## config.mk

```make
export PLATFORM = asap7
export DESIGN_NAME = trigger_unit_flat
export DESIGN_NICKNAME = d
export VERILOG_FILES = /design/src/rtl/trigger_unit_pkg.sv /design/src/rtl/trigger_unit_if.sv /design/src/rtl/trigger_unit_match.sv /design/src/rtl/trigger_unit.sv /design/src/flat_wrapper.sv
export SDC_FILE = /design/constraint.sdc
export NUM_CORES = 1
export LEC_CHECK = 0
export ABC_CLOCK_PERIOD_IN_PS = 300
export BUFFER_PORTS_ARGS = -buffer_cell BUFx4_ASAP7_75t_R
export CORE_ASPECT_RATIO = 0.6
export CORE_MARGIN = 1.2
export CORE_UTILIZATION = 40
export CORNER = BC
export DETAILED_ROUTE_END_ITERATION = 10
export SLEW_MARGIN = 20
export SYNTH_ARGS = -nofsm -noshare
export SYNTH_HDL_FRONTEND = slang
export SYNTH_SLANG_ARGS = --single-unit
```

## constraint.sdc

```tcl
# times in ps, capacitances in fF
create_clock -name cpu_clk -period 300 [get_ports cpu_clk]
set_clock_uncertainty 20 [all_clocks]
set_input_delay 15 -clock cpu_clk [delete_from_list [all_inputs] [get_ports cpu_clk]]
set_output_delay 15 -clock cpu_clk [all_outputs]
set_load 1 [all_outputs]
```

## src/rtl/trigger_unit_pkg.sv

```systemverilog
// Trigger unit shared definitions: CSR addresses, tdata1 layout,
// match/action encodings, stored tdata1 record and pack/legalise helpers.
package trigger_unit_pkg;

  localparam logic [11:0] CSR_TSELECT = 12'h7A0;
  localparam logic [11:0] CSR_TDATA1  = 12'h7A1;
  localparam logic [11:0] CSR_TDATA2  = 12'h7A2;
  localparam logic [11:0] CSR_TDATA3  = 12'h7A3;
  localparam logic [11:0] CSR_TINFO   = 12'h7A4;

  localparam logic [3:0] TYPE_MC = 4'd2;

  localparam int TD1_DMODE = 27;
  localparam int TD1_HIT   = 20;
  localparam int TD1_ACT   = 12;
  localparam int TD1_MATCH = 7;
  localparam int TD1_M     = 6;
  localparam int TD1_EXEC  = 2;
  localparam int TD1_STORE = 1;
  localparam int TD1_LOAD  = 0;

  localparam logic [3:0] ACT_BRK = 4'd0;
  localparam logic [3:0] ACT_DBG = 4'd1;

  localparam logic [1:0] MATCH_EQ = 2'd0;
  localparam logic [1:0] MATCH_GE = 2'd2;
  localparam logic [1:0] MATCH_LT = 2'd3;

  typedef enum logic {
    ST_IDLE,
    ST_PEND
  } req_state_e;

  // Only the writable tdata1 bits are stored; action is {0,1}
  // and match is {0,2,3}, so narrow fields suffice.
  typedef struct packed {
    logic       dmode;
    logic       hit;
    logic       act;
    logic [1:0] mtch;
    logic       m;
    logic       exec;
    logic       store;
    logic       load;
  } tdata1_t;

  function automatic logic [31:0] pack_td1(tdata1_t t);
    return {TYPE_MC, t.dmode, 6'b0, t.hit, 4'b0,
            3'b0, t.act, 1'b0, 2'b0, t.mtch,
            t.m, 3'b0, t.exec, t.store, t.load};
  endfunction

  function automatic logic [1:0] legal_match(logic [3:0] v);
    logic [1:0] r;
    r = MATCH_EQ;
    if (v == {2'b0, MATCH_GE}) r = MATCH_GE;
    if (v == {2'b0, MATCH_LT}) r = MATCH_LT;
    return r;
  endfunction

endpackage

```

## src/rtl/trigger_unit_if.sv

```systemverilog
// CSR access bus of the trigger unit: core read/write with set/clr
// modifiers plus the debugger write path. master = core side, slave = unit.
interface trigger_unit_if #(
  parameter int DW = 32
);
  logic [11:0]   csr_addr;
  logic          valid_mcsr_rd;
  logic          valid_mcsr_wr;
  logic          mcsr_set;
  logic          mcsr_clr;
  logic [DW-1:0] write_data;
  logic [DW-1:0] read_data;
  logic          dbg_csr_wr;
  logic [11:0]   dbg_csr_addr;
  logic [DW-1:0] dbg_write_data;

  modport master (
    output csr_addr, valid_mcsr_rd, valid_mcsr_wr,
    output mcsr_set, mcsr_clr, write_data,
    output dbg_csr_wr, dbg_csr_addr, dbg_write_data,
    input  read_data
  );

  modport slave (
    input  csr_addr, valid_mcsr_rd, valid_mcsr_wr,
    input  mcsr_set, mcsr_clr, write_data,
    input  dbg_csr_wr, dbg_csr_addr, dbg_write_data,
    output read_data
  );
endinterface

```

## src/rtl/trigger_unit_match.sv

```systemverilog
// Per-trigger address comparator (module trigger_match).
// Ports: i_td1/i_td2 trigger config, fetch and load/store buses, o_match.
module trigger_match
  import trigger_unit_pkg::*;
#(
  parameter int DW = 32
) (
  input  logic          i_dbg_mode,
  input  tdata1_t       i_td1,
  input  logic [DW-1:0] i_td2,
  input  logic          i_if_valid,
  input  logic [DW-1:0] i_if_pc,
  input  logic          i_mem_valid,
  input  logic          i_mem_st,
  input  logic [DW-1:0] i_mem_addr,
  output logic          o_match
);

  function automatic logic cmp(
    logic [1:0]    mt,
    logic [DW-1:0] a,
    logic [DW-1:0] t
  );
    logic r;
    unique case (mt)
      MATCH_EQ: r = (a == t);
      MATCH_GE: r = (a >= t);
      MATCH_LT: r = (a < t);
      default:  r = 1'b0;
    endcase
    return r;
  endfunction

  logic w_ex_hit;
  logic w_mem_en;
  logic w_mem_hit;

  assign w_ex_hit  = i_td1.exec & i_if_valid &
                     cmp(i_td1.mtch, i_if_pc, i_td2);
  assign w_mem_en  = i_mem_st ? i_td1.store : i_td1.load;
  assign w_mem_hit = w_mem_en & i_mem_valid &
                     cmp(i_td1.mtch, i_mem_addr, i_td2);
  assign o_match   = i_td1.m & ~i_dbg_mode &
                     (w_ex_hit | w_mem_hit);

endmodule

```

## src/rtl/trigger_unit.sv

```systemverilog
// Trigger CSR file: tselect/tdata1-3/tinfo, WARL, hit bits, request FSM.
// Ports: cpu_clk/cpu_rstn, csr bus (slave), dbg_mode, fetch/mem buses,
// trig_req/trig_dbg/trig_idx out, trig_ack in. DATA_WIDTH must be >= 32.
module trigger_unit
  import trigger_unit_pkg::*;
#(
  parameter  int NUM_TRIG   = 4,
  parameter  int DATA_WIDTH = 32,
  localparam int SEL_W = (NUM_TRIG > 1) ? $clog2(NUM_TRIG) : 1
) (
  input  logic                  cpu_clk,
  input  logic                  cpu_rstn,
  trigger_unit_if.slave         csr,
  input  logic                  dbg_mode,
  input  logic                  if_valid,
  input  logic [DATA_WIDTH-1:0] if_pc,
  input  logic                  mem_valid,
  input  logic                  mem_st,
  input  logic [DATA_WIDTH-1:0] mem_addr,
  output logic                  trig_req,
  output logic                  trig_dbg,
  output logic [SEL_W-1:0]      trig_idx,
  input  logic                  trig_ack
);

  localparam int DW = DATA_WIDTH;

  tdata1_t          r_td1 [NUM_TRIG];
  logic [DW-1:0]    r_td2 [NUM_TRIG];
  logic [SEL_W-1:0] r_tsel;
  req_state_e       r_state;
  req_state_e       w_state_nxt;
  logic             r_dbg;
  logic [SEL_W-1:0] r_idx;

  tdata1_t          w_sel_td1;
  logic [DW-1:0]    w_sel_td2;
  logic             w_wr_en;
  logic             w_wr_dbg;
  logic [11:0]      w_wr_addr;
  logic [DW-1:0]    w_old;
  logic [DW-1:0]    w_wdata;
  logic             w_locked;
  logic             w_wr_tsel;
  logic             w_wr_td1;
  logic             w_wr_td2;
  tdata1_t          w_new_td1;
  logic [NUM_TRIG-1:0] w_match;
  logic             w_any;
  logic [SEL_W-1:0] w_fire_idx;
  logic             w_fire_dbg;
  logic             w_load;

  assign w_sel_td1 = r_td1[r_tsel];
  assign w_sel_td2 = r_td2[r_tsel];

  function automatic logic [DW-1:0] csr_val(
    logic [11:0]      a,
    logic [SEL_W-1:0] ts,
    tdata1_t          t1,
    logic [DW-1:0]    t2
  );
    logic [DW-1:0] r;
    r = '0;
    unique case (1'b1)
      (a == CSR_TSELECT): r = DW'(ts);
      (a == CSR_TDATA1):  r = DW'(pack_td1(t1));
      (a == CSR_TDATA2):  r = t2;
      (a == CSR_TINFO):   r = DW'(1 << TYPE_MC);
      default:            r = '0;
    endcase
    return r;
  endfunction

  assign csr.read_data = csr.valid_mcsr_rd ?
    csr_val(csr.csr_addr, r_tsel, w_sel_td1, w_sel_td2) : '0;

  // Debugger write pre-empts a same-cycle core write.
  always_comb begin
    w_wr_dbg  = csr.dbg_csr_wr;
    w_wr_en   = csr.dbg_csr_wr | csr.valid_mcsr_wr;
    w_wr_addr = csr.dbg_csr_wr ? csr.dbg_csr_addr : csr.csr_addr;
    w_old     = csr_val(csr.csr_addr, r_tsel, w_sel_td1, w_sel_td2);
    w_wdata   = csr.write_data;
    unique case (1'b1)
      csr.dbg_csr_wr: w_wdata = csr.dbg_write_data;
      csr.mcsr_set:   w_wdata = w_old | csr.write_data;
      csr.mcsr_clr:   w_wdata = w_old & ~csr.write_data;
      default:        w_wdata = csr.write_data;
    endcase
  end

  // Debug-owned triggers are frozen for the core outside debug mode.
  assign w_locked  = w_sel_td1.dmode & ~w_wr_dbg & ~dbg_mode;
  assign w_wr_tsel = w_wr_en & (w_wr_addr == CSR_TSELECT) &
                     (w_wdata < DW'(NUM_TRIG));
  assign w_wr_td1  = w_wr_en & (w_wr_addr == CSR_TDATA1) & ~w_locked;
  assign w_wr_td2  = w_wr_en & (w_wr_addr == CSR_TDATA2) & ~w_locked;

  always_comb begin
    w_new_td1       = '0;
    w_new_td1.dmode = (w_wr_dbg | dbg_mode) ? w_wdata[TD1_DMODE]
                                            : w_sel_td1.dmode;
    w_new_td1.hit   = w_wdata[TD1_HIT];
    w_new_td1.act   = (w_wdata[TD1_ACT +: 4] == ACT_DBG) &
                      w_new_td1.dmode;
    w_new_td1.mtch  = legal_match(w_wdata[TD1_MATCH +: 4]);
    w_new_td1.m     = w_wdata[TD1_M];
    w_new_td1.exec  = w_wdata[TD1_EXEC];
    w_new_td1.store = w_wdata[TD1_STORE];
    w_new_td1.load  = w_wdata[TD1_LOAD];
  end

  for (genvar g = 0; g < NUM_TRIG; g++) begin : g_trig
    trigger_match #(.DW(DW)) u_match (
      .i_dbg_mode  (dbg_mode),
      .i_td1       (r_td1[g]),
      .i_td2       (r_td2[g]),
      .i_if_valid  (if_valid),
      .i_if_pc     (if_pc),
      .i_mem_valid (mem_valid),
      .i_mem_st    (mem_st),
      .i_mem_addr  (mem_addr),
      .o_match     (w_match[g])
    );
  end

  assign w_any = |w_match;

  // Scan downwards so the lowest matching index wins.
  always_comb begin
    w_fire_idx = '0;
    w_fire_dbg = 1'b0;
    for (int i = NUM_TRIG - 1; i >= 0; i--) begin
      if (w_match[i]) begin
        w_fire_idx = SEL_W'(i);
        w_fire_dbg = r_td1[i].act;
      end
    end
  end

  always_ff @(posedge cpu_clk or negedge cpu_rstn) begin
    if (!cpu_rstn) begin
      r_tsel <= '0;
      for (int i = 0; i < NUM_TRIG; i++) begin
        r_td1[i] <= '0;
        r_td2[i] <= '0;
      end
    end else begin
      if (w_wr_tsel) r_tsel <= w_wdata[SEL_W-1:0];
      for (int i = 0; i < NUM_TRIG; i++) begin
        if (w_wr_td1 && r_tsel == SEL_W'(i))
          r_td1[i] <= w_new_td1;
        else if (w_match[i])
          r_td1[i].hit <= 1'b1;
        if (w_wr_td2 && r_tsel == SEL_W'(i))
          r_td2[i] <= w_wdata;
      end
    end
  end

  always_ff @(posedge cpu_clk or negedge cpu_rstn) begin
    if (!cpu_rstn) r_state <= ST_IDLE;
    else           r_state <= w_state_nxt;
  end

  always_comb begin
    w_state_nxt = r_state;
    w_load      = 1'b0;
    if (dbg_mode) begin
      w_state_nxt = ST_IDLE;
    end else begin
      unique case (r_state)
        ST_IDLE: begin
          if (w_any) begin
            w_state_nxt = ST_PEND;
            w_load      = 1'b1;
          end
        end
        ST_PEND: begin
          if (trig_ack) begin
            w_state_nxt = w_any ? ST_PEND : ST_IDLE;
            w_load      = w_any;
          end
        end
        default: w_state_nxt = ST_IDLE;
      endcase
    end
  end

  always_ff @(posedge cpu_clk or negedge cpu_rstn) begin
    if (!cpu_rstn) begin
      r_idx <= '0;
      r_dbg <= 1'b0;
    end else if (w_load) begin
      r_idx <= w_fire_idx;
      r_dbg <= w_fire_dbg;
    end else if (w_state_nxt == ST_IDLE) begin
      r_idx <= '0;
      r_dbg <= 1'b0;
    end
  end

  assign trig_req = (r_state == ST_PEND);
  assign trig_dbg = r_dbg;
  assign trig_idx = r_idx;

endmodule

```

## src/flat_wrapper.sv

```systemverilog
// flat-port wrapper written by rule: the top's interface ports become plain ports
module trigger_unit_flat import trigger_unit_pkg::*;
#(
  parameter  int NUM_TRIG   = 4,
  parameter  int DATA_WIDTH = 32,
  localparam int SEL_W = (NUM_TRIG > 1) ? $clog2(NUM_TRIG) : 1
)
  (cpu_clk, cpu_rstn, dbg_mode, if_valid, if_pc, mem_valid, mem_st, mem_addr, trig_req, trig_dbg, trig_idx, trig_ack, csr_csr_addr, csr_valid_mcsr_rd, csr_valid_mcsr_wr, csr_mcsr_set, csr_mcsr_clr, csr_write_data, csr_dbg_csr_wr, csr_dbg_csr_addr, csr_dbg_write_data, csr_read_data);
  trigger_unit_if #(.DW(32)) csr_i ();
  input  logic cpu_clk;
  input  logic cpu_rstn;
  input  logic dbg_mode;
  input  logic if_valid;
  input  logic [DATA_WIDTH-1:0] if_pc;
  input  logic mem_valid;
  input  logic mem_st;
  input  logic [DATA_WIDTH-1:0] mem_addr;
  output logic trig_req;
  output logic trig_dbg;
  output logic [SEL_W-1:0] trig_idx;
  input  logic trig_ack;
  input wire logic [$bits(csr_i.csr_addr)-1:0] csr_csr_addr;
  input wire logic [$bits(csr_i.valid_mcsr_rd)-1:0] csr_valid_mcsr_rd;
  input wire logic [$bits(csr_i.valid_mcsr_wr)-1:0] csr_valid_mcsr_wr;
  input wire logic [$bits(csr_i.mcsr_set)-1:0] csr_mcsr_set;
  input wire logic [$bits(csr_i.mcsr_clr)-1:0] csr_mcsr_clr;
  input wire logic [$bits(csr_i.write_data)-1:0] csr_write_data;
  input wire logic [$bits(csr_i.dbg_csr_wr)-1:0] csr_dbg_csr_wr;
  input wire logic [$bits(csr_i.dbg_csr_addr)-1:0] csr_dbg_csr_addr;
  input wire logic [$bits(csr_i.dbg_write_data)-1:0] csr_dbg_write_data;
  output wire logic [$bits(csr_i.read_data)-1:0] csr_read_data;
  assign csr_i.csr_addr = csr_csr_addr;
  assign csr_i.valid_mcsr_rd = csr_valid_mcsr_rd;
  assign csr_i.valid_mcsr_wr = csr_valid_mcsr_wr;
  assign csr_i.mcsr_set = csr_mcsr_set;
  assign csr_i.mcsr_clr = csr_mcsr_clr;
  assign csr_i.write_data = csr_write_data;
  assign csr_i.dbg_csr_wr = csr_dbg_csr_wr;
  assign csr_i.dbg_csr_addr = csr_dbg_csr_addr;
  assign csr_i.dbg_write_data = csr_dbg_write_data;
  assign csr_read_data = csr_i.read_data;
  trigger_unit #(.NUM_TRIG(NUM_TRIG), .DATA_WIDTH(DATA_WIDTH)) u_core (.cpu_clk(cpu_clk), .cpu_rstn(cpu_rstn), .csr(csr_i), .dbg_mode(dbg_mode), .if_valid(if_valid), .if_pc(if_pc), .mem_valid(mem_valid), .mem_st(mem_st), .mem_addr(mem_addr), .trig_req(trig_req), .trig_dbg(trig_dbg), .trig_idx(trig_idx), .trig_ack(trig_ack));
endmodule
```

# [Word level (Yosys, flattened, before mapping)]
# Index checks and enable logic that the tools add are counted.
[op_classes] order_cmp=18 eq_ne=30 n_mux=52 bitwise=47 reduce_logical=18
[op_table] operator="32-bit equality test" count=8
[op_table] operator="32-bit >= comparator" count=8
[op_table] operator="32-bit < comparator" count=8
[op_table] operator="32-bit case mux with 4 select lines" count=1
[op_table] operator="32-bit 2-to-1 mux" count=3
[op_table] operator="32-bit case mux with 3 select lines" count=1
[op_table] operator="12-bit by 11-bit equality test with 1-bit output (second input constant)" count=7
[op_table] operator="32-bit binary-select mux with 2-bit select" count=1
[op_table] operator="1-bit AND" count=33
[op_table] operator="32-bit AND" count=1
[op_table] operator="32-bit by 3-bit < comparator with 1-bit output (second input constant)" count=1
[op_table] operator="32-bit NOT" count=1
[op_table] operator="32-bit OR" count=1
[op_table] operator="1-bit 2-to-1 mux" count=24
[op_table] operator="1-bit case mux with 3 select lines" count=8
[op_table] operator="2-bit equality test (second input constant)" count=10
[op_table] operator="9-bit binary-select mux with 2-bit select" count=1
[op_table] operator="9-bit 2-to-1 mux" count=2
[op_table] operator="2-bit 2-to-1 mux" count=8
[op_table] operator="12-bit 2-to-1 mux" count=1
[op_table] operator="2-bit logical NOT" count=5
[op_table] operator="4-bit by 2-bit equality test with 1-bit output (second input constant)" count=2
[op_table] operator="1-bit logical AND" count=8
[op_table] operator="2-bit nonzero test" count=4
[op_table] operator="9 further kinds" count=18
[totals] reg_bits=170 output_inout_bits=36 wordCells=205

# [Longest topological paths before layout]
# Gate-level depths: netlist of the first run.
[depth] depth_word=12 ltp_mapped=14 mapped_depth_nobuf=11

# [By module]
# A second synthesis of the first run with hierarchy kept.
[unflattened] hier_cells=2152 area_unflattened_um2=258.401
[modules_own_cells] mod="trigger_unit" n_inst=1 cells_each=1280 area_each_um2=158.324
[modules_own_cells] mod="trigger_match" n_inst=4 cells_each=218 area_each_um2=25.019

# [Least setup slack after synthesis of the first run]
# No wires, ideal clock.
[synth_path] path_kind="flip-flop to flip-flop" start="register u_core.r_tsel[0]" end="register u_core.r_tsel[0]" setup_ps=14.7 arrival_time_ps=291.7 required_time_ps=265.3 setup_slack_ps=-26.4 stages_incl_launch_ff=13 n_path_buf=3 period_less_slack_ps=326.4 cell_sequence="DFFASRHQNx1 -> BUFx6f -> BUFx12f -> BUFx4f -> OA211x2 -> AO21x1 -> AND3x1 -> AO221x1 -> OR4x1 -> OR5x1 -> OR4x1 -> NAND2x1 -> OA21x2"
[synth_between] elab_chain_len=9
[synth_lines] element="start, declared" line_no="trigger_unit.sv:30" rtl="logic [SEL_W-1:0] r_tsel;"
[synth_lines] element="start signal, assigned" line_no="trigger_unit.sv:150" rtl="if (w_wr_tsel) r_tsel <= w_wdata[SEL_W-1:0];"
[synth_lines] element="2-bit NOT with 3-bit output (implied by the code)" line_no="trigger_unit.sv:54, trigger_unit.sv:55"
[synth_lines] element="32-bit binary-select mux with 2-bit select / 9-bit binary-select mux with 2-bit select (equally long branches)" line_no="trigger_unit.sv:55, trigger_unit.sv:54"
[synth_lines] element="32-bit 2-to-1 mux (implied by the code) / 9-bit 2-to-1 mux (equally long branches) (2 in a row)" line_no="trigger_unit.sv:55, trigger_unit.sv:54"
[synth_lines] element="32-bit case mux with 4 select lines *" line_no="trigger_unit.sv:65" rtl="unique case (1'b1)"
[synth_lines] element="32-bit AND / 32-bit OR (equally long branches)" line_no="trigger_unit.sv:88, trigger_unit.sv:87"
[synth_lines] element="32-bit case mux with 3 select lines *" line_no="trigger_unit.sv:85" rtl="unique case (1'b1)"
[synth_lines] element="32-bit by 3-bit < comparator with 1-bit output" line_no="trigger_unit.sv:96" rtl="(w_wdata < DW'(NUM_TRIG));"
[synth_lines] element="1-bit AND" line_no="trigger_unit.sv:95" rtl="assign w_wr_tsel = w_wr_en & (w_wr_addr == CSR_TSELECT) &"
# Mark *: on every way between the ends. The rest lies on a longest branch, timed or not. The select of a mux whose other input is x is not followed.
# A chain may end at the register's enable or synchronous reset.

# [Final worst setup path of the first run]
[layout_path] start="register u_core.r_tsel[1]" end="register u_core.r_tsel[1]"
# The elaborated chain is that of the path after synthesis.

==> reports/metrics.yaml, run 1 <==
port-buffer-count: 199
grt_max_degree: 55
cp_slowest_stage_delay_ps: 43
vias: 26000
netlist_area_sq_um: 259
whs_path_depth: 5
rsz0062_at_grt: "yes"
synth-seq-cells: 170
die_area_sq_um: 780
cp-end-kind: "register"
drv_cap: 0
cts_tree: "built"
cts_made_buffers: 17
drtPass1Iterations: 4
drc: 0
rows: 72
fin_cells: 3109
yosysTopAreaCell: "DFFASRHQNx1"
die_h_um: 22.1
clk_latency_ps: 65
leakage_nw: 293
critPathRequiredTime_ps: 331
power_density_nw_per_um2: 6530
syn_to_final_growth_pct: 37.9
layout-drive-gt1-share_pct: 58.9
worstPathArrival_ps: 385
yosys_warnings: 1
finalCritPeriodShare_pct: 118
core_sq_um: 637
syn_area_per_cell_sq_um: 0.124
fin_crit_ps: 354
vdd_drop_max_v: 0.00545
cp-start-kind: "register"
place_inst: 2898
num_io_pins: 200
yosys-top-cells-count: "NAND2x1, OA21x2, DFFASRHQNx1"
register_area_sq_um: 64.4
post-dp-hpwl_um: 7740
synthArstFlopShare_pct: 100
diodes: 0
clk_pin_slew_ps: 14
worst_slew_pin_slew_ps: 82.1
yosysTopAreaCellShare_pct: 24.9
grt_overflow: 0
cts_sinks: 170
viasPerCell: 8.36
grtUsageTotal_pct: 15.3
layout.nets: 3079
clockBufferDepth: 2
slew_headroom_pct: 74.3
cp_num_buf_inv: 2
cpMaxStageDelayCell: "DFFASRHQNx1"
path_depth: 11
root_buffer: "BUFx8"
synth.most_common_cell: "NAND2x1"
rr_worst_depth: 11
power_mw: 2.34
status: "finished with violations"
maxSlewViolCount: 0
cpLargestDelayFamily: "compound AO/OA/AOI/OAI gates"
die_w_um: 35.3
violations: "setup timing"
crit_type: "reg2reg"
synthCells: 2095
wirelength_um: 10200
grt_pass1_vias: 21900
holdCritPathClass: "in2reg"
multi_input_area_sq_um: 179
fmax_mhz: 2820
synth.distinct_cells: 46
holdWs_ps: 4.49
drt_iter0_markers: 694
synth_area_leaders: "DFFASRHQNx1, XOR2x2, OA21x2"
grt_pass1_wl_um: 14100
place_congestion: 0.642
crit_chain: "BUFx3 -> BUFx6f -> OA211x2 -> OA21x2 -> OA211x2 -> AO21x1 -> OR4x1 -> OR5x1 -> OR4x1 -> NAND2x1 -> OA21x2"
setup_slack_ps: -54.4
final-hold-violation-count: 0
postRouteAntennaNets: 0
start_util_pct: 40.7
path_max_fanout: 23
htree_num_levels: 4
setup_viol: 178
ys_seq_area_share_pct: 24.9
synthFlopType: "DFFASRHQNx1"
wl_per_cell_um: 3.29
fill_cells: 3309
[worst register-to-register path, stage delays in order, from the launching register on]
cell and delay, ps:
DFFASRHQNx1 43, BUFx3 18, BUFx6f 18, OA211x2 46, OA21x2 21, OA211x2 24
AO21x1 19, OR4x1 30, OR5x1 41, OR4x1 36, NAND2x1 11, OA21x2 17
[through the flow]
step	setup WS [ps]	area (sq um)	utilization, %	TNS, ps
6_report	-54.4	357	56.1	-5236
5_1_grt	-54.5	357	56.1	-5760
4_1_cts	-46.0	347	54.4	-3661
3_5_place_dp	-58.6	320	50.2	-2180
3_3_place_gp	-55.9	320	50.2	-1992
2_1_floorplan	-23.1	268	-	-96.7
[kinds of logic after synthesis]
kind of cell / synth area share, %
flip-flops: 24.9
XOR/XNOR: 11.2
AND/OR/NAND/NOR: 22.1
adder cells (fa/ha/maj): 1.72
other: 0.0169
buffers and inverters: 9.13
AO/OA/AOI/OAI: 30.9
[routing by layer]
metal,share of wire [%],track usage (%),vias to the layer above,wire (um)
M1,-,-,8867,-
M2,34,36.1,14200,3490
M3,42,27.0,2637,4320
M4,21,9.83,303,2140
M5,2.7,2.42,10,273
M6,0.20,0.253,0,20
M7,0,0,-,0
[final cells by class]
class	count	share of cell area, %
clock buffer	25	1.85
clock inverter	7	0.175
inverter	169	2.07
multi-input combinational	1550	50.0
sequential	170	18.0
tap	181	1.48
tie	170	2.08
timing repair buffer	837	24.3
[report_power, final]
part | switching, mW | internal (mW) | leakage [nW]
Combinational | 0.298 | 0.331 | 265
Sequential | 0.00271 | 0.654 | 20.5
Clock | 0.413 | 0.637 | 7.00
[repair_timing]
item	in CTS	in global routing
cloned	18	4
pin swaps	45	42
resized for setup	150	176
setup buffers	56	31
endpoints found under the hold margin	249	1
endpoints found under the setup margin	159	184
hold buffers	81	1
[worst paths after layout]
kind                                  startpoint                 end  slack (ps)
setup reg to reg                u_core.r_tsel[1]    u_core.r_tsel[1]         -54
min in group asynchronous               cpu_rstn    u_core.r_td2[41]          10
max in group asynchronous               cpu_rstn    u_core.r_td2[60]         160
hold / removal             csr_dbg_write_data[6]    u_core.r_td1[21]           4
hold reg to reg               u_core.trig_idx[1]  u_core.trig_idx[1]          27
setup / recovery                u_core.r_tsel[1]    u_core.r_tsel[1]         -54
[layout by cell type, fill, tap and decap left out, drive strengths merged, types with 59 or more instances in the layout]
cell and count:
OA211 159, XOR2 157, TIEHI 170, AND3 59, DFFASRHQN 170, NAND2 211, OA21 209, OR3 65
BUF 862, INV 176, AO21 164, AND2 79
[state kept, by name, summed over array words and instances, names as in the netlist]
register / cells
u_core.r_td2: 128
u_core.r_td1: 36
u_core.r_tsel: 2
u_core.trig_idx: 2
u_core.trig_dbg: 1
u_core.trig_req: 1
(Power assumes the default switching activity.)
==> inputs of run 2 (changes only) <==
--- a/config.mk
+++ b/config.mk
@@ -6,7 +6,7 @@
 export NUM_CORES = 1
 export LEC_CHECK = 0
 export ABC_CLOCK_PERIOD_IN_PS = 300
-export BUFFER_PORTS_ARGS = -buffer_cell BUFx4_ASAP7_75t_R
+export BUFFER_PORTS_ARGS = -buffer_cell BUFx2_ASAP7_75t_R
 export CORE_ASPECT_RATIO = 0.6
 export CORE_MARGIN = 1.2
 export CORE_UTILIZATION = 40
==> reports/metrics.yaml, run 2 (synthesis results as in run 1) <==
die_h_um: 22.1
power_density_nw_per_um2: 6510
fin_util_pct: 54.8
grt_max_degree: 61
largest_reg_flops: 128
status: "finished with violations"
cp-start-kind: "register"
slew_headroom_pct: 63.4
multi_input_area_sq_um: 179
place_congestion: 0.677
wl_per_cell_um: 3.24
diodes: 0
drv_cap: 0
violations: "setup timing"
grtUsagem3_pct: 26.7
largestRegisters: "u_core.r_td2 x128, u_core.r_td1 x36"
start_util_pct: 40.7
finalCritPeriodShare_pct: 120
die_w_um: 35.3
grt_overflow: 0
maxSlewViolCount: 0
cts_sinks: 170
core_sq_um: 637
drc: 0
die_area_sq_um: 780
most-common-layout-cells: "BUFx3, BUFx2, OA21x2"
cp-end-kind: "register"
critPathRequiredTime_ps: 329
cts_tree: "built"
top_register: "u_core.r_td2"
holdWs_ps: 0.681
setup_slack_ps: -58.7
worst_slew_pin_slew_ps: 117
syn_to_final_growth_pct: 34.8
worstPathArrival_ps: 387
final-hold-violation-count: 0
drt_iter0_markers: 773
grtUsageTotal_pct: 15.1
vdd_drop_max_v: 0.00409
num_io_pins: 200
clockBufferDepth: 2
viasPerCell: 8.36
setup_viol: 181
fmax_mhz: 2790
grt_pass1_wl_um: 14000
layout_commonest_cell: "BUFx3"
postRouteAntennaNets: 0
rows: 72
fill_cells: 3324
holdCritPathClass: "in2async"
crit_type: "reg2reg"
vias: 26000
register_area_sq_um: 64.4
layout.nets: 3080
wirelength_um: 10100
htree_num_levels: 4
drtPass1Iterations: 7
port-buffer-count: 199
m2_usage_pct: 36.7
path_max_fanout: 12
layout-drive-gt1-share_pct: 59.0
cts_made_buffers: 17
leakage_nw: 281
grt_most_used_layer: "M2"
clk_latency_ps: 66
clk_pin_slew_ps: 13
grt_pass1_vias: 22100
rsz0062_at_grt: "yes"
fin_crit_ps: 359
grt_use_m4_pct: 9.14
root_buffer: "BUFx8"
post-dp-hpwl_um: 7690
==> run 2: final timing paths <==
path	startpoint	end	slack, ps	cells past startpoint
max in group asynchronous	cpu_rstn	u_core.r_td2[127]	152	7
min	cpu_rstn	u_core.r_td2[8]	0.7	6
max	u_core.r_tsel[0]	u_core.r_tsel[1]	-59	13
min in group cpu_clk	dbg_mode	u_core.trig_idx[1]	1	6
min reg2reg	u_core.r_td1[35]	u_core.r_td1[35]	29	2
max reg2reg	u_core.r_tsel[0]	u_core.r_tsel[1]	-59	13
==> run 2: stage by stage <==
step	power, mW	instance area (sq um)	TNS (ps)	setup slack [ps]	std cells
floorplan	1.01	268	-96.7	-23.1	2264
detailed placement	1.21	314	-3005	-60.6	2897
global placement	1.21	314	-2855	-61.2	2897
CTS	2.26	343	-4272	-50.6	3098
global route	2.31	349	-5065	-60.9	3110
finish	2.27	349	-4586	-58.7	3110
==> run 2: cell type report <==
type	instances	share of cell area (%)
Multi-Input combinational cell	1551	51.3
Timing Repair Buffer	837	22.4
Sequential cell	170	18.5
Tie cell	170	2.13
Inverter	169	2.12
Clock buffer	22	1.72
Tap cell	181	1.51
Clock inverter	10	0.342
==> run 2: critical path: stages (launching register included) <==
cell         delay [ps]
DFFASRHQNx1          43
BUFx6f               20
BUFx3                18
BUFx6f               17
NAND2x1               6
OA211x2              27
AO21x1               19
AND3x1               14
AO221x1              23
OR4x1                27
OR5x1                40
OR4x1                36
NAND2x1              13
OA21x2               16
==> run 2: repair_timing <==
item,4_1_cts,5_1_grt
endpoints found under the hold margin,321,0
gates resized for setup,192,101
setup buffers,58,22
cloned,20,0
setup endpoints to repair,173,184
pin swaps,60,40
hold buffers,93,0
==> run 2: report_power, final <==
group          switching, mW  leakage (nW)  internal [mW]  total, mW
logic                  0.296           254          0.298      0.595
clock network          0.430          6.73          0.591       1.02
registers            0.00284          20.5          0.654      0.657
==> run 2: layer usage <==
metal  share of wire [%]  wire length [um]
M4                    21              2120
M5                   2.5               254
M7                     0                 0
M2                    34              3450
M3                    42              4230
M6                  0.18                18
==> inputs of run 3 (changes only) <==
--- a/config.mk
+++ b/config.mk
@@ -12,7 +12,10 @@
 export CORE_UTILIZATION = 40
 export CORNER = BC
 export DETAILED_ROUTE_END_ITERATION = 10
+export SETUP_SLACK_MARGIN = 15.0
 export SLEW_MARGIN = 20
 export SYNTH_ARGS = -nofsm -noshare
 export SYNTH_HDL_FRONTEND = slang
+export SYNTH_HIERARCHICAL = 1
+export SYNTH_MINIMUM_KEEP_SIZE = 0
 export SYNTH_SLANG_ARGS = --single-unit
==> reports/metrics.yaml, run 3 <==
grtUsageTotal_pct: 15.7
cp-start-kind: "register"
port-buffer-count: 199
largest_reg_flops: 128
grt_pass1_vias: 23400
drt_iter0_markers: 750
m4WireLength_um: 2180
final-hold-violation-count: 0
htree_num_levels: 4
syn_to_final_growth_pct: 39.6
fin_area_sq_um: 360
synthCells: 2150
drtPass1Iterations: 4
power_density_nw_per_um2: 5830
syn_area_per_cell_sq_um: 0.120
start_util_pct: 40.6
drv_cap: 0
status: "finished with violations"
reg2reg_slack_ps: -81
cts_sinks: 170
wirelength_um: 10500
drc: 0
holdCritPathClass: "in2reg"
wl_per_cell_um: 3.15
largestRegisters: "u_core/r_td2 x128, u_core/r_td1 x36"
viasPerCell: 8.25
r2r_end: "u_core/trig_dbg"
place_congestion: 0.666
power_mw: 2.10
fin_crit_ps: 381
vdd_drop_max_v: 0.00470
cp-end-kind: "register"
rsz0062_at_grt: "yes"
layout.nets: 3294
rows: 72
clk_pin_slew_ps: 12
worstPathArrival_ps: 410
path_max_fanout: 3
grt_overflow: 0
die_area_sq_um: 778
post-dp-hpwl_um: 7880
slew_headroom_pct: 58.4
num_io_pins: 200
netlist_area_sq_um: 258
cts_made_buffers: 17
die_h_um: 22.1
top_register: "u_core/r_td2"
vias: 27400
critPathRequiredTime_ps: 328
layout_commonest_cell: "BUFx3"
setup_viol: 181
clockBufferDepth: 2
cpMaxStageDelayCell: "DFFASRHQNx1"
cp_slowest_stage_delay_ps: 41
yosys_warnings: 37
hp-start: "csr_dbg_write_data[8]"
die_w_um: 35.2
maxSlewViolCount: 0
leakage_nw: 275
rr_worst_depth: 15
fmax_mhz: 2620
most-common-layout-cells: "BUFx3, INVx1, AO21x1"
clk_latency_ps: 65
finalCritPeriodShare_pct: 127
m2_length_um: 3720
setup_slack_ps: -81.3
layout-drive-gt1-share_pct: 52.6
root_buffer: "BUFx8"
whs_path_depth: 7
violations: "setup timing"
worst_slew_pin_slew_ps: 133
diodes: 0
r2r-start: "u_core/r_td2[30]"
core_sq_um: 636
crit_top_cell: "OR3x1"
grt_pass1_wl_um: 14700
grt_max_degree: 51
startpoint: "u_core/r_td2[30]"
fin_util_pct: 56.7
crit_chain: "INVx1 -> XNOR2x2 -> OA211x2 -> OA21x2 -> AND3x1 -> AND4x2 -> AO32x1 -> OR3x1 -> AO32x1 -> INVx1 -> OR3x1 -> OA211x2 -> OR3x1 -> OA21x2 -> OAI22x1"
postRouteAntennaNets: 0
route.m3.wl_um: 4330
place_area_sq_um: 325
holdWs_ps: 4.51
min_to: "u_core/r_td2[8]"
crit_type: "reg2reg"
cts_tree: "built"
run 3: cell types whose count changed in the layout (fill, tap and decap cells not counted), moves of 28 or more:
cell,previous run,this run
AO21x1,149,321
AO22x1,52,106
AOI22x1,13,44
BUFx12f,12,47
BUFx3,414,473
INVx1,168,329
INVx2,1,41
NAND2x1,114,60
NAND2x2,98,17
OR3x1,62,28
XNOR2x1,4,32
XNOR2x2,20,112
XOR2x2,155,0
run 3: how the worst max path moves through the flow:
stage | to | depth (start not counted)
after floorplan | u_core/trig_dbg | 14
final | u_core/trig_dbg | 15
after global routing | u_core/trig_dbg | 14
after detailed placement | u_core/trig_dbg | 14
after global placement | u_core/trig_dbg | 14
after CTS | u_core/trig_dbg | 14
run 3: metrics by stage:
step / setup TNS [ps] / cells / worst slack [ps]
after detailed placement: -1625 / 3104 / -75.8
after floorplan: -159 / 2319 / -56.7
final: -5971 / 3323 / -81.3
after CTS: -4749 / 3303 / -76.3
after global routing: -6717 / 3323 / -86.2
after global placement: -1551 / 3104 / -75.4
run 3: worst max-delay path, delay by kind of cell (launching register included):
kind / cells / cell delay, ps
AO/OA/AOI/OAI: 7 / 134
AND/OR/NAND/NOR: 5 / 118
flip-flops: 1 / 41
buffers and inverters: 2 / 26
XOR/XNOR: 1 / 23
run 3: metal layers:
metal / track usage [%] / vias to the layer above / share of wire, %
M1: - / 9407 / -
M2: 38.9 / 14800 / 36
M3: 27.1 / 2921 / 41
M4: 9.26 / 247 / 21
M5: 1.96 / 12 / 1.8
M6: 0.722 / 0 / 0.52
M7: 0 / - / 0
run 3: area by class of cell:
class,count,area (sq um)
tie cells,170,7.44
fillers,3345,276
flip-flops and latches,170,64.4
well taps,181,5.28
inverters,372,16.9
clock buffers,22,6.04
clock inverters,9,0.758
repair buffers,896,88.4
multi-input cells,1503,171
run 3: repair_timing:
item / in CTS / in global routing
cloned: 34 / 0
setup buffers: 27 / 20
endpoints found under the setup margin: 197 / 201
hold buffers: 107 / 0
pin swaps: 63 / 36
gates resized for setup: 283 / 34
hold endpoints to repair: 266 / 0
run 3: power by group:
part           internal [mW]  switching, mW
Sequential             0.475        0.00102
Clock                  0.589          0.408
Combinational          0.319          0.309
